## config.mk

```make
export PLATFORM = ihp-sg13g2
export DESIGN_NAME = param_updown_counter_flat
export DESIGN_NICKNAME = d
export VERILOG_FILES = /design/src/rtl/param_updown_counter_pkg.sv /design/src/rtl/param_updown_counter_if.sv /design/src/rtl/param_updown_counter_tick_prescaler.sv /design/src/rtl/param_updown_counter.sv /design/src/flat_wrapper.sv
export SDC_FILE = /design/constraint.sdc
export NUM_CORES = 1
export LEC_CHECK = 0
export BUFFER_PORTS_ARGS = -buffer_cell sg13g2_buf_2
export CAP_MARGIN = 20
export CORE_AREA = 24 24 87 90
export DETAILED_ROUTE_END_ITERATION = 8
export DIE_AREA = 0 0 111 114
export PLACE_DENSITY_LB_ADDON = 0.1
export SLEW_MARGIN = 10
export SYNTH_ARGS = -nofsm -noshare
export SYNTH_HDL_FRONTEND = slang
export SYNTH_SLANG_ARGS = --single-unit
```

## constraint.sdc

```tcl
create_clock -name clk -period 1.02 [get_ports clk]
set_clock_uncertainty 0.05 [all_clocks]
set_input_delay 0.102 -clock clk [delete_from_list [all_inputs] [get_ports clk]]
set_output_delay 0.102 -clock clk [all_outputs]
set_load 0.05 [all_outputs]
```

## src/rtl/param_updown_counter_pkg.sv

```systemverilog
// Shared definitions for the parametrised up/down counter: direction and mode
// encodings, limit-event type and small elaboration-time helper functions.
package param_updown_counter_pkg;

  // Direction encoding on the d input
  localparam logic DIR_UP = 1'b1;
  localparam logic DIR_DN = 1'b0;

  // Behaviour at the count limits (SATURATE parameter values)
  localparam int MODE_WRAP = 0;
  localparam int MODE_SAT  = 1;

  // Which limit, if any, a step ran into this cycle
  typedef enum logic [1:0] {
    EV_NONE = 2'd0,
    EV_OVF  = 2'd1,
    EV_UDF  = 2'd2
  } limit_ev_e;

  // Count range must hold at least two values and fit in the register
  function automatic bit modulo_ok(input int width, input longint modulo);
    longint full;
    full = longint'(1) << width;
    return (modulo >= 2) && (modulo <= full);
  endfunction

  // Prescaler counter width; a one-bit register is the floor
  function automatic int presc_width(input int prescale);
    return (prescale > 1) ? $clog2(prescale) : 1;
  endfunction

endpackage

```

## src/rtl/param_updown_counter_if.sv

```systemverilog
// Control/status bundle between a counter user (master) and the counter (slave).
interface param_updown_counter_if #(
  parameter int WIDTH = 3
) ();

  logic             en;
  logic             d;
  logic             load;
  logic [WIDTH-1:0] load_val;
  logic             clr_flags;
  logic [WIDTH-1:0] q;
  logic             tc;
  logic             ovf;
  logic             udf;

  // Side that issues commands and watches the count
  modport master (
    output en, d, load, load_val, clr_flags,
    input  q, tc, ovf, udf
  );

  // The counter itself
  modport slave (
    input  en, d, load, load_val, clr_flags,
    output q, tc, ovf, udf
  );

endinterface

```

## src/rtl/param_updown_counter_tick_prescaler.sv

```systemverilog
// Divides enabled cycles by PRESCALE: tick is high on every PRESCALE-th enabled
// cycle. The count only moves while en=1, and restart returns it to zero so the
// next tick is a full PRESCALE enabled cycles away.
module tick_prescaler
  import param_updown_counter_pkg::*;
#(
  parameter int PRESCALE = 1
) (
  input  logic clk,
  input  logic rst,
  input  logic en,
  input  logic restart,
  output logic tick
);

  generate
    if (PRESCALE == 1) begin : g_bypass
      // No division: every enabled cycle is a tick
      logic unused_inputs;
      assign unused_inputs = ^{clk, rst, restart};
      assign tick = en;
    end else begin : g_divide
      localparam int              CW   = presc_width(PRESCALE);
      localparam logic [CW-1:0]   LAST = CW'(PRESCALE - 1);

      logic [CW-1:0] cnt_reg;

      // Phase counter: clears on reset/restart, wraps at LAST while enabled
      always_ff @(posedge clk) begin
        if (rst) begin
          cnt_reg <= '0;
        end else if (restart) begin
          cnt_reg <= '0;
        end else if (en) begin
          cnt_reg <= (cnt_reg == LAST) ? '0 : cnt_reg + CW'(1);
        end
      end

      // Tick is qualified by en so a held prescaler never fires
      assign tick = en && (cnt_reg == LAST);
    end
  endgenerate

endmodule

```

## src/rtl/param_updown_counter.sv

```systemverilog
// Parametrised synchronous up/down counter with modulo range, wrap or saturate
// behaviour, prescaled enable, parallel load, terminal-count pulse and sticky
// overflow/underflow flags. All outputs come straight from registers.
module param_updown_counter
  import param_updown_counter_pkg::*;
#(
  parameter int WIDTH    = 3,
  parameter int MODULO   = 2 ** WIDTH,
  parameter int SATURATE = MODE_WRAP,
  parameter int PRESCALE = 1
) (
  input logic                          clk,
  input logic                          rst,
  param_updown_counter_if.slave        bus
);

  // Reject configurations that cannot be built
  generate
    if (WIDTH < 1) begin : g_bad_width
      $error("param_updown_counter: WIDTH must be >= 1");
    end
    if (!modulo_ok(WIDTH, longint'(MODULO))) begin : g_bad_modulo
      $error("param_updown_counter: MODULO must be in 2..2**WIDTH");
    end
    if (PRESCALE < 1) begin : g_bad_prescale
      $error("param_updown_counter: PRESCALE must be >= 1");
    end
    if ((SATURATE != MODE_WRAP) && (SATURATE != MODE_SAT)) begin : g_bad_mode
      $error("param_updown_counter: SATURATE must be 0 or 1");
    end
  endgenerate

  // Highest legal count; compares use this, not the natural register rollover
  localparam logic [WIDTH-1:0] MAX_Q = WIDTH'(MODULO - 1);

  logic [WIDTH-1:0] q_reg, q_next;
  logic             tc_reg, tc_next;
  logic             ovf_reg, ovf_next;
  logic             udf_reg, udf_next;
  logic             step;
  logic [WIDTH-1:0] load_clamped;
  limit_ev_e        limit_ev;

  // A load realigns the prescaler so the next step is a full period later
  tick_prescaler #(
    .PRESCALE (PRESCALE)
  ) u_prescaler (
    .clk     (clk),
    .rst     (rst),
    .en      (bus.en),
    .restart (bus.load),
    .tick    (step)
  );

  // Out-of-range load values are pinned to the top of the range
  assign load_clamped = (bus.load_val > MAX_Q) ? MAX_Q : bus.load_val;

  // Next-state: load beats step; limit hits raise tc and the matching flag
  always_comb begin
    q_next   = q_reg;
    tc_next  = 1'b0;
    limit_ev = EV_NONE;

    if (bus.load) begin
      q_next = load_clamped;
    end else if (step) begin
      if (bus.d == DIR_UP) begin
        if (q_reg == MAX_Q) begin
          limit_ev = EV_OVF;
          tc_next  = 1'b1;
          if (SATURATE == MODE_WRAP) begin
            q_next = '0;
          end
        end else begin
          q_next = q_reg + WIDTH'(1);
        end
      end else begin
        if (q_reg == '0) begin
          limit_ev = EV_UDF;
          tc_next  = 1'b1;
          if (SATURATE == MODE_WRAP) begin
            q_next = MAX_Q;
          end
        end else begin
          q_next = q_reg - WIDTH'(1);
        end
      end
    end

    // A fresh event in the clearing cycle keeps the flag set
    ovf_next = (ovf_reg && !bus.clr_flags) || (limit_ev == EV_OVF);
    udf_next = (udf_reg && !bus.clr_flags) || (limit_ev == EV_UDF);
  end

  // State registers with synchronous reset
  always_ff @(posedge clk) begin
    if (rst) begin
      q_reg   <= '0;
      tc_reg  <= 1'b0;
      ovf_reg <= 1'b0;
      udf_reg <= 1'b0;
    end else begin
      q_reg   <= q_next;
      tc_reg  <= tc_next;
      ovf_reg <= ovf_next;
      udf_reg <= udf_next;
    end
  end

  assign bus.q   = q_reg;
  assign bus.tc  = tc_reg;
  assign bus.ovf = ovf_reg;
  assign bus.udf = udf_reg;

endmodule

```

## src/flat_wrapper.sv

```systemverilog
// flat-port wrapper written by rule: the top's interface ports become plain ports
module param_updown_counter_flat import param_updown_counter_pkg::*;
#(
  parameter int WIDTH    = 3,
  parameter int MODULO   = 2 ** WIDTH,
  parameter int SATURATE = MODE_WRAP,
  parameter int PRESCALE = 1
)
  (clk, rst, bus_en, bus_d, bus_load, bus_load_val, bus_clr_flags, bus_q, bus_tc, bus_ovf, bus_udf);
  param_updown_counter_if #(.WIDTH(WIDTH)) bus_i ();
  input logic clk;
  input logic rst;
  input wire logic [$bits(bus_i.en)-1:0] bus_en;
  input wire logic [$bits(bus_i.d)-1:0] bus_d;
  input wire logic [$bits(bus_i.load)-1:0] bus_load;
  input wire logic [$bits(bus_i.load_val)-1:0] bus_load_val;
  input wire logic [$bits(bus_i.clr_flags)-1:0] bus_clr_flags;
  output wire logic [$bits(bus_i.q)-1:0] bus_q;
  output wire logic [$bits(bus_i.tc)-1:0] bus_tc;
  output wire logic [$bits(bus_i.ovf)-1:0] bus_ovf;
  output wire logic [$bits(bus_i.udf)-1:0] bus_udf;
  assign bus_i.en = bus_en;
  assign bus_i.d = bus_d;
  assign bus_i.load = bus_load;
  assign bus_i.load_val = bus_load_val;
  assign bus_i.clr_flags = bus_clr_flags;
  assign bus_q = bus_i.q;
  assign bus_tc = bus_i.tc;
  assign bus_ovf = bus_i.ovf;
  assign bus_udf = bus_i.udf;
  param_updown_counter #(.WIDTH(WIDTH), .MODULO(MODULO), .SATURATE(SATURATE), .PRESCALE(PRESCALE)) u_core (.clk(clk), .rst(rst), .bus(bus_i));
endmodule
```

# Yosys cells after proc, flatten, opt, wreduce, memory -nomap -nowiden
# Index checks and enable logic that the tools add are counted.
[totals] ff_bits=6 latchBits=0 ramBits=0 rom_bits=0 input_bits=9 out_inout_bits=6 elab_cells=31 n_memories=0
[op_classes] addsub=2 multipliers=0 div=0 n_lt_le_gt_ge=0 eq_ne=3 n_shift=0 n_mux=13 bitwise_logic=1 reduce_logical=8
[ops] cell="$mux 3" count=5
[ops] cell="$mux 2" count=4
[ops] cell="$mux 1" count=4
[ops] cell="$add 3x1->3 const B" count=1
[ops] cell="$eq 3x3->1 const B" count=1
[ops] cell="$logic_not 3->1" count=1
[ops] cell="$reduce_or 3->1" count=1
[ops] cell="$sub 3x1->3 const B" count=1
[ops] cell="$eq 2x1->1 const B" count=1
[ops] cell="$eq 2x2->1 const B" count=1
[ops] cell="$logic_and 1x1->1" count=2
[ops] cell="$logic_or 1x1->1" count=2
[ops] cell="$reduce_bool 2->1" count=1
[ops] cell="$logic_not 1->1" count=1
[ops] cell="$not 1->1" count=1

# Depth between registers and ports, before layout
# Gate-level depths: netlist of the first run.
[logic_depth] depth_word=7 ltp_mapped=4 ltp_nobuf=4

# Cells and area by module
# From an unflattened synthesis of the first run, not the netlist that was laid out.
[unflattened] cells_unflattened=38 hier_area_um2=591.5
[modules_own_cells] module="param_updown_counter" instances=1 cells_each=37 area_each_um2=584.2 seq_area_each_um2=293.9
[modules_own_cells] module="tick_prescaler" instances=1 cells_each=1 area_each_um2=7.3 seq_area_each_um2=0.0

# Worst setup path before layout of the first run
# No wires, ideal clock.
[synth_timing] kind="reg2reg" start="register u_core.q_reg[0], in the netlist u_core.bus.q[0]" end="register u_core.q_reg[2], in the netlist u_core.bus.q[2]" setup_time_ns=0.123 t_arrival_ns=0.785 t_required_ns=0.847 path_slack_ns=0.062 stages_incl_launch_ff=5 n_path_buf=0 synth_period_minus_slack_ns=0.958 cell_sequence="dfrbpq_1 -> and3_1 -> o21ai_1 -> xor2_1 -> a21oi_1"
[synth_via] elab_chain_len=5 word_cells_on_any_way=9 cone_classes="add/sub: 2; eq/ne: 1; mux: 5; reduce/logical: 1"
[synth_rtl] item="start, declared" line_no="param_updown_counter.sv:36" rtl="logic [WIDTH-1:0] q_reg, q_next;"
[synth_rtl] item="start signal, assigned" line_no="param_updown_counter.sv:103" rtl="q_reg <= q_next;"
[synth_rtl] item="$sub 3x1->3 (tied with other cells)" line_no="param_updown_counter.sv:85" rtl="q_next = q_reg - WIDTH'(1);"
[synth_rtl] item="$mux 3, on equally long branches" line_no="param_updown_counter.sv:78, param_updown_counter.sv:68"
[synth_rtl] item="$mux 3 (*)" line_no="param_updown_counter.sv:67" rtl="if (bus.d == DIR_UP) begin"
[synth_rtl] item="$mux 3 (*)" line_no="param_updown_counter.sv:66" rtl="end else if (step) begin"
[synth_rtl] item="$mux 3 (*)" line_no="param_updown_counter.sv:64" rtl="if (bus.load) begin"
# Every way passes the cells marked *; elsewhere a longest branch is shown, timed or not. The select of a mux whose other input is x is not followed.
# A chain may end at the register's enable or synchronous reset.

# Final worst setup path of the first run
[layout_timing] start="register u_core.q_reg[0], in the netlist u_core.bus.q[0]" end="register u_core.q_reg[1], in the netlist u_core.bus.q[1]"
# The elaborated chain is that of the path after synthesis.

==> results of run 1 <==
stage by stage:
step / power (mW) / hold WS (ps)
2_1_floorplan: 0.386 / 105
3_3_place_gp: 0.417 / 231
3_5_place_dp: 0.416 / 230
4_1_cts: 0.532 / 70.9
5_1_grt: 0.553 / 70.1
6_report: 0.522 / 68.3
worst register-to-register path, delay by kind of cell, from the launching register on:
kind,cells,stage delay [ps]
AND/OR/NAND/NOR,1,140
XOR/XNOR,1,130
AO/OA/AOI/OAI,2,140
flip-flops,1,250
cell type report:
type | instances | area, um2 | area share, %
clock buffer | 3 | 27.2 | 3.56
inverter | 3 | 16.3 | 2.14
multi-input combinational | 26 | 256 | 33.5
sequential | 6 | 294 | 38.5
tie | 6 | 43.5 | 5.70
timing repair buffer | 14 | 127 | 16.6
synthesized netlist by cell type (2+ instances only):
cell and n:
sg13g2_xor2_1 2, sg13g2_and3_1 2, sg13g2_nand2_1 4, sg13g2_dfrbpq_1 6, sg13g2_a21oi_1 7, sg13g2_inv_1 3, sg13g2_nand2b_1 2, sg13g2_o21ai_1 3
cells by family after synthesis:
logic type,after synthesis
AO/OA/AOI/OAI,10
buffers and inverters,3
flip-flops,6
other,1
AND/OR/NAND/NOR,13
XOR/XNOR,3
layer usage:
metal	vias up	part of all wire, %
Metal3	0	50
Metal5	-	0
Metal2	114	49
Metal4	0	0
Metal1	165	-
worst min path at each step:
stage	to	slack, ps	cells after the start
5_1_grt	u_core.bus.q[0]	70	3
6_report	u_core.bus.q[0]	70	2
3_5_place_dp	u_core.bus.ovf	230	2
2_1_floorplan	u_core.bus.ovf	100	1
3_3_place_gp	u_core.bus.q[1]	230	2
4_1_cts	u_core.bus.q[0]	70	2
power by group:
group          total, mW  internal, mW  switching [mW]
Combinational     0.0722        0.0288          0.0434
Sequential         0.339         0.331         0.00829
Clock              0.110        0.0577          0.0525
==> impl_metrics.prom, run 1 <==
# TYPE chip_impl_metric gauge
chip_impl_metric{name="synth_cells",unit=""} 36
chip_impl_info{name="synth.top_cells.by_area",value="sg13g2_dfrbpq_1 (51%), sg13g2_a21oi_1 (11%), sg13g2_nand2_1 (5.1%), sg13g2_xor2_1 (5.1%), sg13g2_o21ai_1 (4.7%)"} 1
chip_impl_metric{name="cts_inserted_buffers",unit=""} 3
chip_impl_metric{name="slew_at_the_pin_closest_to_its_max_slew_limit",unit="ps"} 166
chip_impl_info{name="layout.cells.most_common",value="sg13g2_buf_2"} 1
chip_impl_metric{name="synth_top_cell_area_share",unit="%"} 51.3
chip_impl_metric{name="number_of_stages_on_the_worst_setup_path",unit=""} 4
chip_impl_info{name="startpoint",value="u_core.bus.q[0]"} 1
chip_impl_metric{name="nWellTaps",unit=""} 0
chip_impl_metric{name="first_global_vias",unit=""} 331
chip_impl_metric{name="finalWeightedCongestion",unit=""} 0.490
chip_impl_metric{name="worst-endpoint-required",unit="ps"} 990
chip_impl_metric{name="layout.nets",unit=""} 69
chip_impl_metric{name="routed-wl-metal4",unit="um"} 0
chip_impl_metric{name="wire_length_the_detailed_router_placed_on_metal2",unit="um"} 653
chip_impl_metric{name="preCtsSetupSlack",unit="ps"} 195
chip_impl_metric{name="clock_latency",unit="ps"} 140
chip_impl_metric{name="standard_cell_area_after_detailed_placement",unit="um2"} 737
chip_impl_metric{name="critical_path.max_fanout",unit=""} 7
chip_impl_metric{name="power_density",unit="nW/um2"} 683
chip_impl_info{name="hold_startpoint",value="rst"} 1
chip_impl_info{name="worstSetupPathType",value="flop to flop"} 1
chip_impl_metric{name="largest_reg_flops",unit=""} 3
chip_impl_metric{name="wire_length_of_the_first_global_routing_pass",unit="mm"} 2.10
chip_impl_info{name="synth_flop_cell",value="sg13g2_dfrbpq_1"} 1
chip_impl_metric{name="cts.repair_timing.setup_buffer_count",unit=""} 0
chip_impl_metric{name="layout.core_utilization",unit="%"} 20.1
chip_impl_info{name="startpoint_of_the_lowest_slack_register_to_register_path",value="u_core.bus.q[0]"} 1
chip_impl_info{name="startpoint_type",value="flop"} 1
chip_impl_metric{name="post_synth_mux_area_share",unit="%"} 0
chip_impl_metric{name="yosysUniqueCellTypes",unit=""} 15
chip_impl_metric{name="synthSimpleGateAreaFrac",unit="%"} 21.2
chip_impl_metric{name="postSynthAreaPerCell",unit="um2"} 15.9
chip_impl_metric{name="finish.cell_count_without_fillers",unit=""} 58
chip_impl_metric{name="grt_antenna_before_repair",unit=""} 0
chip_impl_metric{name="max_h_tree_level",unit=""} 1
chip_impl_metric{name="worst_r2r_path_depth",unit=""} 4
chip_impl_metric{name="grt_use_metal2",unit="%"} 3.36
chip_impl_metric{name="yosysWarnings",unit=""} 1
chip_impl_metric{name="area.growth.synth_to_final",unit="%"} 33.2
chip_impl_info{name="critical_path.reg2reg.endpoint",value="u_core.bus.q[1]"} 1
chip_impl_metric{name="placeableCoreArea",unit="um2"} 3800
chip_impl_metric{name="gr-total-overflow",unit=""} 0
chip_impl_metric{name="grt_start_max_net_pins",unit=""} 8
chip_impl_metric{name="placed_cells",unit=""} 55
chip_impl_metric{name="rrSetupSlack",unit="ps"} 180
chip_impl_metric{name="timing.final.crit_period",unit="ps"} 837
chip_impl_metric{name="slew_headroom",unit="%"} 93.4
chip_impl_metric{name="layout.filler_cells",unit=""} 286
chip_impl_metric{name="initial_utilization",unit="%"} 15.1
chip_impl_metric{name="min_period_over_period",unit="%"} 82.1
chip_impl_metric{name="final-max-slew-violation-count",unit=""} 0
chip_impl_metric{name="synth-compound-area-share",unit="%"} 15.8
chip_impl_info{name="outcome",value="complete, no violations"} 1
chip_impl_info{name="clock-root-buffer",value="sg13g2_buf_2"} 1
chip_impl_metric{name="wl_metal3",unit="um"} 666
chip_impl_metric{name="die_width",unit="um"} 111
chip_impl_metric{name="final_number_of_setup_violating_endpoints",unit=""} 0
chip_impl_info{name="tritoncts",value="built"} 1
chip_impl_info{name="cp-end-kind",value="flop"} 1
chip_impl_metric{name="design_area",unit="um2"} 764
chip_impl_metric{name="vdd.ir_drop.worst",unit="mV"} 1.63
chip_impl_info{name="grt_setup_unrepaired",value="false"} 1
chip_impl_metric{name="postRouteAntennaNets",unit=""} 0
chip_impl_info{name="timing.critical_path.cells",value="xnor2_1 -> and3_1 -> o21ai_1 -> a21oi_1"} 1
chip_impl_metric{name="metal4_grt_util",unit="%"} 0
chip_impl_metric{name="via_per_inst",unit=""} 4.81
chip_impl_info{name="path_delay_family",value="flip-flops"} 1
chip_impl_metric{name="total_negative_setup_slack",unit="ps"} 0
chip_impl_metric{name="die-area",unit="um2"} 12700
chip_impl_metric{name="drt_pre_antenna_iters",unit=""} 2
chip_impl_metric{name="pins_over_their_fanout_limit",unit=""} 0
chip_impl_info{name="path_class_of_the_lowest_slack_min_delay_path",value="input port to flop"} 1
chip_impl_metric{name="io-pin-count",unit=""} 15
chip_impl_metric{name="dpl.hpwl",unit="mm"} 1.12
chip_impl_metric{name="first_iter_violations",unit=""} 25
chip_impl_metric{name="floorplan.rows",unit=""} 16
chip_impl_metric{name="layout_cell_share_with_drive_strength_beyond_1",unit="%"} 29.3
chip_impl_metric{name="clk_pin_slew",unit="ps"} 40
chip_impl_metric{name="synth-xor-area-share",unit="%"} 7.59
chip_impl_metric{name="routed_wire_length_per_instance",unit="um"} 22.8
chip_impl_metric{name="data_arrival_at_the_endpoint_of_the_critical_path",unit="ps"} 810
chip_impl_metric{name="grt_util_all_layers",unit="%"} 1.67
chip_impl_info{name="synth_comb_area_leader",value="simple AND/OR/NAND/NOR gates"} 1
chip_impl_metric{name="yosysSeqAreaShare",unit="%"} 51.3
chip_impl_metric{name="cp_num_buf_inv",unit=""} 0
chip_impl_info{name="crit_path_top_delay_cell",value="sg13g2_dfrbpq_1"} 1
chip_impl_metric{name="cts_buffer_depth",unit=""} 2
chip_impl_metric{name="postRouteWirelength",unit="mm"} 1.32
chip_impl_metric{name="diodes",unit=""} 0
chip_impl_metric{name="finalWorstSetupSlack",unit="ps"} 183
chip_impl_info{name="synth.largest_area_cell",value="sg13g2_dfrbpq_1"} 1
chip_impl_metric{name="placement.io_buffers",unit=""} 14
chip_impl_metric{name="timing_hold_violations_final",unit=""} 0
chip_impl_metric{name="remaining_drc_errors",unit=""} 0
chip_impl_metric{name="grtUsagemetal3",unit="%"} 3.30
chip_impl_metric{name="power_leakage",unit="nW"} 189
chip_impl_metric{name="post_synthesis_register_bit_count",unit=""} 6
chip_impl_metric{name="area_of_the_mapped_netlist",unit="um2"} 573
chip_impl_metric{name="cts_resized",unit=""} 0
chip_impl_info{name="layout.cells.most_common_list",value="sg13g2_buf_2 (17), sg13g2_a21oi_1 (7), sg13g2_dfrbpq_1 (6), sg13g2_tiehi (6), sg13g2_nand2_1 (4)"} 1
chip_impl_metric{name="max-cap-violations",unit=""} 0
chip_impl_metric{name="cts_hold_buffers",unit=""} 0
chip_impl_info{name="worstSetupEndpoint",value="u_core.bus.q[1]"} 1
chip_impl_metric{name="dr_total_vias",unit=""} 279
chip_impl_metric{name="cp_slowest_stage_delay",unit="ps"} 250
chip_impl_metric{name="fmaxAchievable",unit="MHz"} 1190
chip_impl_info{name="grt.busiest_layer",value="Metal2"} 1
chip_impl_metric{name="fp.dieH",unit="um"} 114
chip_impl_metric{name="clkSinkCount",unit=""} 6
No activity file was read; power rests on OpenSTA's default activity.
==> run 2, diff against run 1 <==
--- a/config.mk
+++ b/config.mk
@@ -5,6 +5,7 @@
 export SDC_FILE = /design/constraint.sdc
 export NUM_CORES = 1
 export LEC_CHECK = 0
+export ABC_AREA = 1
 export BUFFER_PORTS_ARGS = -buffer_cell sg13g2_buf_2
 export CAP_MARGIN = 20
 export CORE_AREA = 24 24 87 90
==> constraint.sdc (replaced) <==
create_clock -name clk -period 0.8 [get_ports clk]
set_clock_uncertainty 0.05 [all_clocks]
set_input_delay 0.08 -clock clk [delete_from_list [all_inputs] [get_ports clk]]
set_output_delay 0.08 -clock clk [all_outputs]
set_load 0.05 [all_outputs]
==> run 2 against run 1 <==
  * Register-to-register slack got worse by 160 ps
  * Setup slack worse by 160 ps
  * Sequential share of layout area down 3.7 points
  * Wire length up 11%
  * Sequential power increased by 27%
  * Power grew 35%
  * Highest routed layer is now Metal4
  * First-iteration DRC count down 76%
==> impl_metrics.prom, run 2 <==
# TYPE chip_impl_metric gauge
chip_impl_info{name="outcome",value="complete, no violations"} 1
chip_impl_metric{name="placed_cells",unit=""} 64
chip_impl_info{name="path_class_of_the_lowest_slack_min_delay_path",value="input port to flop"} 1
chip_impl_metric{name="slew_at_the_pin_closest_to_its_max_slew_limit",unit="ps"} 119
chip_impl_metric{name="clkSinkCount",unit=""} 6
chip_impl_metric{name="drt_pre_antenna_iters",unit=""} 2
chip_impl_metric{name="pins_over_their_fanout_limit",unit=""} 0
chip_impl_metric{name="first_global_vias",unit=""} 361
chip_impl_metric{name="initial_utilization",unit="%"} 15.9
chip_impl_info{name="worstSetupPathType",value="flop to flop"} 1
chip_impl_metric{name="layout_cell_share_with_drive_strength_beyond_1",unit="%"} 44.3
chip_impl_metric{name="fp.dieH",unit="um"} 114
chip_impl_info{name="startpoint_of_the_lowest_slack_register_to_register_path",value="u_core.bus.q[0]"} 1
chip_impl_metric{name="die-area",unit="um2"} 12700
chip_impl_metric{name="worst-endpoint-required",unit="ps"} 780
chip_impl_metric{name="grt_start_max_net_pins",unit=""} 7
chip_impl_metric{name="min_period_over_period",unit="%"} 97.6
chip_impl_info{name="synth.top_cells.by_area",value="sg13g2_dfrbpq_1 (49%), sg13g2_nand2_1 (13%), sg13g2_a21oi_1 (7.5%), sg13g2_nor2_1 (6.0%), sg13g2_a22oi_1 (5.4%)"} 1
chip_impl_metric{name="grt_antenna_before_repair",unit=""} 0
chip_impl_info{name="clock-root-buffer",value="sg13g2_buf_2"} 1
chip_impl_metric{name="critical_path.max_fanout",unit=""} 6
chip_impl_metric{name="routed_wire_length_per_instance",unit="um"} 20.9
chip_impl_metric{name="first_iter_violations",unit=""} 6
chip_impl_metric{name="post_synthesis_register_bit_count",unit=""} 6
chip_impl_metric{name="largest_reg_flops",unit=""} 3
chip_impl_metric{name="postRouteAntennaNets",unit=""} 0
chip_impl_info{name="top_post_synthesis_cells_by_count",value="sg13g2_nand2_1 (11), sg13g2_dfrbpq_1 (6), sg13g2_a21oi_1 (5), sg13g2_inv_1 (5), sg13g2_nor2_1 (5)"} 1
chip_impl_metric{name="final-max-slew-violation-count",unit=""} 0
chip_impl_metric{name="fmaxAchievable",unit="MHz"} 1280
chip_impl_info{name="timing.critical_path.cells",value="nor2_2 -> nand2b_1 -> buf_1 -> nand3_1 -> nand2_1 -> a21oi_1"} 1
chip_impl_metric{name="finish.cell_count_without_fillers",unit=""} 70
chip_impl_metric{name="fin_total_pwr",unit="mW"} 0.706
chip_impl_metric{name="power_density",unit="nW/um2"} 819
chip_impl_info{name="hold_path_end",value="u_core.bus.q[2]"} 1
chip_impl_info{name="tritoncts",value="built"} 1
chip_impl_metric{name="worst_hold_margin",unit="ps"} 47.9
chip_impl_metric{name="slew_headroom",unit="%"} 95.3
chip_impl_metric{name="die_width",unit="um"} 111
chip_impl_metric{name="postSynthAreaPerCell",unit="um2"} 13.8
chip_impl_metric{name="io-pin-count",unit=""} 15
chip_impl_metric{name="postRouteWirelength",unit="mm"} 1.46
chip_impl_metric{name="layout.core_utilization",unit="%"} 22.7
chip_impl_metric{name="standard_cell_area_after_detailed_placement",unit="um2"} 782
chip_impl_info{name="path_delay_family",value="simple AND/OR/NAND/NOR gates"} 1
chip_impl_metric{name="cp_slowest_stage_delay",unit="ps"} 210
chip_impl_metric{name="finalWeightedCongestion",unit=""} 0.491
chip_impl_metric{name="rrSetupSlack",unit="ps"} 20
chip_impl_metric{name="yosysUniqueCellTypes",unit=""} 13
chip_impl_info{name="synth_flop_cell",value="sg13g2_dfrbpq_1"} 1
chip_impl_metric{name="grt_util_all_layers",unit="%"} 1.83
chip_impl_info{name="hold_startpoint",value="rst"} 1
chip_impl_metric{name="timing_hold_violations_final",unit=""} 0
chip_impl_metric{name="yosysWarnings",unit=""} 1
chip_impl_metric{name="synth_top_cell_area_share",unit="%"} 48.5
chip_impl_metric{name="vdd.ir_drop.worst",unit="mV"} 11.8
chip_impl_metric{name="synth_cells",unit=""} 44
chip_impl_metric{name="area.growth.synth_to_final",unit="%"} 42.2
chip_impl_info{name="grt_setup_unrepaired",value="true"} 1
chip_impl_metric{name="placeableCoreArea",unit="um2"} 3800
chip_impl_metric{name="min_delay_path_depth",unit=""} 2
chip_impl_metric{name="area_of_the_mapped_netlist",unit="um2"} 606
chip_impl_info{name="synth.largest_area_cell",value="sg13g2_dfrbpq_1"} 1
chip_impl_metric{name="remaining_drc_errors",unit=""} 0
chip_impl_metric{name="layout.nets",unit=""} 80
chip_impl_metric{name="cts_inserted_buffers",unit=""} 3
chip_impl_metric{name="wire_length_of_the_first_global_routing_pass",unit="mm"} 2.27
chip_impl_metric{name="gr-total-overflow",unit=""} 0
chip_impl_metric{name="via_per_inst",unit=""} 4.67
chip_impl_metric{name="timing.final.crit_period",unit="ps"} 781
chip_impl_metric{name="power_leakage",unit="nW"} 184
chip_impl_metric{name="yosysSeqAreaShare",unit="%"} 48.5
chip_impl_metric{name="cp_num_buf_inv",unit=""} 1
chip_impl_metric{name="nWellTaps",unit=""} 0
chip_impl_info{name="crit_path_top_delay_cell",value="sg13g2_dfrbpq_2"} 1
chip_impl_info{name="layout.cells.most_common",value="sg13g2_buf_2"} 1
chip_impl_metric{name="dpl.hpwl",unit="mm"} 1.25
chip_impl_info{name="layout.cells.most_common_list",value="sg13g2_buf_2 (17), sg13g2_nand2_1 (7), sg13g2_tiehi (6)"} 1
chip_impl_metric{name="design_area",unit="um2"} 862
chip_impl_metric{name="dr_total_vias",unit=""} 327
chip_impl_metric{name="final_number_of_setup_violating_endpoints",unit=""} 0
chip_impl_metric{name="worst_r2r_path_depth",unit=""} 6
chip_impl_metric{name="floorplan.rows",unit=""} 16
chip_impl_info{name="critical_path.reg2reg.endpoint",value="u_core.bus.q[1]"} 1
chip_impl_metric{name="placement.io_buffers",unit=""} 14
chip_impl_metric{name="cts_buffer_depth",unit=""} 2
chip_impl_metric{name="clock_latency",unit="ps"} 150
chip_impl_metric{name="max_h_tree_level",unit=""} 1
chip_impl_metric{name="max-cap-violations",unit=""} 0
chip_impl_metric{name="clk_pin_slew",unit="ps"} 50
chip_impl_info{name="yosys.cell_count.top_type",value="sg13g2_nand2_1"} 1
chip_impl_metric{name="diodes",unit=""} 0
chip_impl_info{name="startpoint_type",value="flop"} 1
chip_impl_metric{name="data_arrival_at_the_endpoint_of_the_critical_path",unit="ps"} 760
chip_impl_info{name="cp-end-kind",value="flop"} 1
-- run 2: cell count changes after synthesis, moves of 2 or more --
cell / delta
sg13g2_nand2_1: +7
sg13g2_nor2_1: +5
sg13g2_a22oi_1: +3
sg13g2_o21ai_1: -3
sg13g2_a21oi_1: -2
sg13g2_and3_1: -2
sg13g2_inv_1: +2
sg13g2_nand3_1: +2
sg13g2_xor2_1: -2
-- run 2: logic make-up (layout without fill, tap and decap cells) --
logic type             after synthesis  after routing  synth area share, %
AO/OA/AOI/OAI                        8              8                 12.9
buffers and inverters                5             26                 4.49
flip-flops                           6              6                 48.5
other                                1              6                 1.20
AND/OR/NAND/NOR                     24             24                 32.9
-- run 2: cell type report --
cell class	instances	area [um2]
Clock buffer	4	34.5
Fill cell	286	2940
Inverter	5	27.2
Multi-Input combinational cell	32	308
Sequential cell	6	299
Tie cell	6	43.5
Timing Repair Buffer	17	149
-- run 2: where the power goes --
part | total, mW | internal, mW | switching, mW
Sequential | 0.432 | 0.423 | 0.00849
Clock | 0.168 | 0.0879 | 0.0799
Combinational | 0.106 | 0.0438 | 0.0624
Total | 0.706 | 0.555 | 0.151
-- run 2: how the worst max path moves through the flow --
stage	from	end	slack, ps	cells after the start
detailed placement	u_core.bus.q[0]	u_core.bus.q[2]	20	7
finish	u_core.bus.q[0]	u_core.bus.q[1]	20	6
floorplan	u_core.bus.q[1]	u_core.bus.q[2]	20	7
global placement	bus_load	u_core.bus.q[2]	40	6
global route	u_core.bus.q[0]	u_core.bus.q[1]	-50	6
CTS	u_core.bus.q[0]	u_core.bus.q[2]	6	7
-- run 2: per-stage QoR --
| stage | worst slack, ps | TNS, ps |
|---|---|---|
| floorplan | 23.6 | 0 |
| global placement | 39.2 | 0 |
| detailed placement | 24.2 | 0 |
| CTS | 6.22 | 0 |
| global route | -50.8 | -164 |
| finish | 19.0 | 0 |
-- run 2: metal layers --
metal	track usage, %	part of all wire [%]	routed length [um]	vias up
Metal1	-	-	-	191
Metal2	3.86	47	683	134
Metal5	0	0	0	-
Metal4	0	0.14	2	0
Metal3	3.50	53	777	2
-- run 2: timing repair --
item | 4_1_cts | 5_1_grt
setup endpoints to repair | 0 | 5
gates resized for setup | 0 | 8
hold buffers | 0 | 0
setup buffers | 0 | 2
-- run 2: worst register-to-register path: stages, from the launching register on --
cell,delay [ps]
sg13g2_dfrbpq_2,210
sg13g2_nor2_2,60
sg13g2_nand2b_1,110
sg13g2_buf_1,90
sg13g2_nand3_1,30
sg13g2_nand2_1,50
sg13g2_a21oi_1,60
==> run 3, diff against run 2 <==
--- a/config.mk
+++ b/config.mk
@@ -15,4 +15,5 @@
 export SLEW_MARGIN = 10
 export SYNTH_ARGS = -nofsm -noshare
 export SYNTH_HDL_FRONTEND = slang
+export SYNTH_HIERARCHICAL = 1
 export SYNTH_SLANG_ARGS = --single-unit
==> run 3 against run 2 <==
  * Synthesized cell count up 6.8%
  * Cell area up 3.2%
  * Power up 0.88%
  * Hold slack worse by 5.4 ps
  * Clock-buffer cell count unchanged
  * Sequential power about the same
  * Critical endpoint is now u_core/bus.q[2]
  * Largest cell class unchanged
  * Largest power group unchanged
==> impl_metrics.prom, run 3 <==
# TYPE chip_impl_metric gauge
chip_impl_info{name="outcome",value="complete, no violations"} 1
chip_impl_metric{name="postRouteAntennaNets",unit=""} 0
chip_impl_metric{name="clk_pin_slew",unit="ps"} 50
chip_impl_metric{name="dr_total_vias",unit=""} 342
chip_impl_metric{name="min_period_over_period",unit="%"} 97.0
chip_impl_metric{name="die_width",unit="um"} 111
chip_impl_info{name="grt.busiest_layer",value="Metal2"} 1
chip_impl_metric{name="area.growth.synth_to_final",unit="%"} 39.6
chip_impl_metric{name="max-cap-violations",unit=""} 0
chip_impl_info{name="grt_setup_unrepaired",value="true"} 1
chip_impl_metric{name="worst_hold_margin",unit="ps"} 42.5
chip_impl_info{name="layout.cells.most_common_list",value="sg13g2_buf_2 (18), sg13g2_nor2_1 (7), sg13g2_nand2_1 (7)"} 1
chip_impl_metric{name="postSynthAreaPerCell",unit="um2"} 13.6
chip_impl_metric{name="layout.core_utilization",unit="%"} 23.4
chip_impl_metric{name="clkSinkCount",unit=""} 6
chip_impl_info{name="startpoint_type",value="flop"} 1
chip_impl_metric{name="pins_over_their_fanout_limit",unit=""} 0
chip_impl_metric{name="multi_input_logic_area",unit="um2"} 318
chip_impl_metric{name="grt_antenna_before_repair",unit=""} 0
chip_impl_info{name="worstSetupPathType",value="flop to flop"} 1
chip_impl_metric{name="remaining_drc_errors",unit=""} 0
chip_impl_metric{name="yosysUniqueCellTypes",unit=""} 17
chip_impl_metric{name="layout_cell_share_with_drive_strength_beyond_1",unit="%"} 42.5
chip_impl_metric{name="placeableCoreArea",unit="um2"} 3800
chip_impl_info{name="yosys.cell_count.top_type",value="sg13g2_nand2_1"} 1
chip_impl_metric{name="yosysWarnings",unit=""} 5
chip_impl_metric{name="nWellTaps",unit=""} 0
chip_impl_metric{name="standard_cell_area_after_detailed_placement",unit="um2"} 806
chip_impl_metric{name="timing.final.crit_period",unit="ps"} 776
chip_impl_info{name="top_post_synthesis_cells_by_count",value="sg13g2_nand2_1 (10), sg13g2_nor2_1 (7), sg13g2_dfrbpq_1 (6)"} 1
chip_impl_metric{name="sequential_cell_area",unit="um2"} 299
chip_impl_metric{name="layout.nets",unit=""} 83
chip_impl_metric{name="first_iter_violations",unit=""} 13
chip_impl_metric{name="slew_headroom",unit="%"} 94.3
chip_impl_metric{name="grt_use_metal2",unit="%"} 4.55
chip_impl_info{name="synth.largest_area_cell",value="sg13g2_dfrbpq_1"} 1
chip_impl_metric{name="wire_length_the_detailed_router_placed_on_metal2",unit="um"} 926
chip_impl_metric{name="diodes",unit=""} 0
chip_impl_metric{name="routed-wl-metal4",unit="um"} 0
chip_impl_metric{name="cts_inserted_buffers",unit=""} 3
chip_impl_info{name="synth_flop_cell",value="sg13g2_dfrbpq_1"} 1
chip_impl_metric{name="yosysSeqAreaShare",unit="%"} 46.2
chip_impl_metric{name="timing_hold_violations_final",unit=""} 0
chip_impl_metric{name="slew_at_the_pin_closest_to_its_max_slew_limit",unit="ps"} 143
chip_impl_metric{name="data_arrival_at_the_endpoint_of_the_critical_path",unit="ps"} 750
chip_impl_metric{name="clock_latency",unit="ps"} 150
chip_impl_metric{name="fin_total_pwr",unit="mW"} 0.712
chip_impl_metric{name="design_area",unit="um2"} 889
chip_impl_info{name="clock-root-buffer",value="sg13g2_buf_2"} 1
chip_impl_metric{name="via_per_inst",unit=""} 4.68
chip_impl_metric{name="drt_pre_antenna_iters",unit=""} 4
chip_impl_metric{name="cts_hold_buffers",unit=""} 0
chip_impl_metric{name="power_density",unit="nW/um2"} 801
chip_impl_metric{name="final_number_of_setup_violating_endpoints",unit=""} 0
chip_impl_metric{name="placement.io_buffers",unit=""} 14
chip_impl_info{name="cp-end-kind",value="flop"} 1
chip_impl_metric{name="cts_buffer_depth",unit=""} 2
chip_impl_metric{name="die-area",unit="um2"} 12700
chip_impl_metric{name="synth_top_cell_area_share",unit="%"} 46.2
chip_impl_info{name="layout.cells.most_common",value="sg13g2_buf_2"} 1
chip_impl_metric{name="area_of_the_mapped_netlist",unit="um2"} 637
chip_impl_metric{name="grtUsagemetal3",unit="%"} 3.13
chip_impl_metric{name="vdd.ir_drop.worst",unit="mV"} 3.38
chip_impl_metric{name="first_global_vias",unit=""} 364
chip_impl_metric{name="wire_length_of_the_first_global_routing_pass",unit="mm"} 2.35
chip_impl_metric{name="layout.filler_cells",unit=""} 292
chip_impl_metric{name="wl_metal3",unit="um"} 648
chip_impl_metric{name="dpl.hpwl",unit="mm"} 1.30
chip_impl_metric{name="largest_reg_flops",unit=""} 3
chip_impl_info{name="synth.top_cells.by_area",value="sg13g2_dfrbpq_1 (46%), sg13g2_nand2_1 (11%), sg13g2_nor2_1 (8.0%), sg13g2_inv_1 (4.3%), sg13g2_a21oi_1 (4.3%)"} 1
chip_impl_metric{name="grt_util_all_layers",unit="%"} 1.87
chip_impl_info{name="tritoncts",value="built"} 1
chip_impl_metric{name="critical_path.max_fanout",unit=""} 5
chip_impl_metric{name="routed_wire_length_per_instance",unit="um"} 21.6
chip_impl_metric{name="floorplan.rows",unit=""} 16
chip_impl_metric{name="postRouteWirelength",unit="mm"} 1.57
chip_impl_metric{name="io-pin-count",unit=""} 15
chip_impl_metric{name="fmaxAchievable",unit="MHz"} 1290
chip_impl_metric{name="total_negative_setup_slack",unit="ps"} 0
chip_impl_metric{name="finalWeightedCongestion",unit=""} 0.485
chip_impl_metric{name="final-max-slew-violation-count",unit=""} 0
chip_impl_metric{name="power_leakage",unit="nW"} 181
chip_impl_metric{name="grt_start_max_net_pins",unit=""} 7
chip_impl_metric{name="max_h_tree_level",unit=""} 1
chip_impl_metric{name="initial_utilization",unit="%"} 16.7
chip_impl_metric{name="metal4_grt_util",unit="%"} 0
chip_impl_metric{name="worst-endpoint-required",unit="ps"} 780
chip_impl_metric{name="synth_cells",unit=""} 47
chip_impl_metric{name="fp.dieH",unit="um"} 114
chip_impl_info{name="path_class_of_the_lowest_slack_min_delay_path",value="input port to flop"} 1
chip_impl_metric{name="gr-total-overflow",unit=""} 0
chip_impl_metric{name="post_synthesis_register_bit_count",unit=""} 6
-- run 3: cell types whose count changed after synthesis --
cell	delta
sg13g2_nor2_1	+2
sg13g2_nand2_1	-1
sg13g2_a221oi_1	+1
sg13g2_inv_2	+1
sg13g2_xnor2_1	+1
sg13g2_buf_1	+1
sg13g2_nor3_1	+3
sg13g2_a22oi_1	-1
sg13g2_nand2b_1	-2
sg13g2_a21oi_1	-2
-- run 3: what timing repair did --
item                                    CTS  global route
gates resized for setup                   0             7
pin swaps                                 1             6
setup buffers                             2             1
endpoints found under the setup margin    3             4
-- run 3: logic make-up (layout without fill, tap and decap cells) --
logic type / after synthesis / count (layout) / synth area share [%]
compound gates: 6 / 6 / 9.96
xor+xnor: 1 / 1 / 2.28
buf+inv: 7 / 28 / 6.55
flops: 6 / 6 / 46.2
other cells: 1 / 6 / 1.14
simple gates: 26 / 26 / 33.9
-- run 3: cell type report --
cell class | count | area share [%]
timing repair buffer | 18 | 17.8
sequential | 6 | 33.7
tie | 6 | 4.90
multi-input combinational | 33 | 35.7
inverter | 6 | 4.08
clock buffer | 4 | 3.88
-- run 3: per-layer routing --
layer	up-vias	part of all wire (%)
Metal4	0	0
Metal3	0	41
Metal2	142	59
Metal1	200	-
Metal5	-	0
-- run 3: final timing paths --
| path | from | to | slack, ps | cells past startpoint |
|---|---|---|---|---|
| max reg2reg | u_core/bus.q[0] | u_core/bus.q[2] | 20 | 6 |
| max | u_core/bus.q[0] | u_core/bus.q[2] | 20 | 6 |
| min | rst | u_core/bus.q[1] | 40 | 2 |
| min reg2reg | u_core/bus.udf | u_core/bus.udf | 260 | 2 |
-- run 3: report_power, final --
part           internal [mW]  total, mW  switching [mW]
Clock                 0.0878      0.166          0.0784
Combinational         0.0455      0.114          0.0681
Sequential             0.424      0.432         0.00876
-- run 3: metrics by stage --
stage          worst slack (ps)  std cells
3_5_place_dp              -10.8         66
4_1_cts                    1.31         72
3_3_place_gp              -15.9         66
6_report                   23.9         73
2_1_floorplan             -5.19         52
5_1_grt                   -56.3         73
-- run 3: worst max-delay path: stages, from the launching register on --
cell	delay [ps]
sg13g2_dfrbpq_2	210
sg13g2_nand3_1	140
sg13g2_nand2_1	70
sg13g2_nand2_1	50
sg13g2_nand2_1	40
sg13g2_nor2_1	30
sg13g2_nor2_1	60
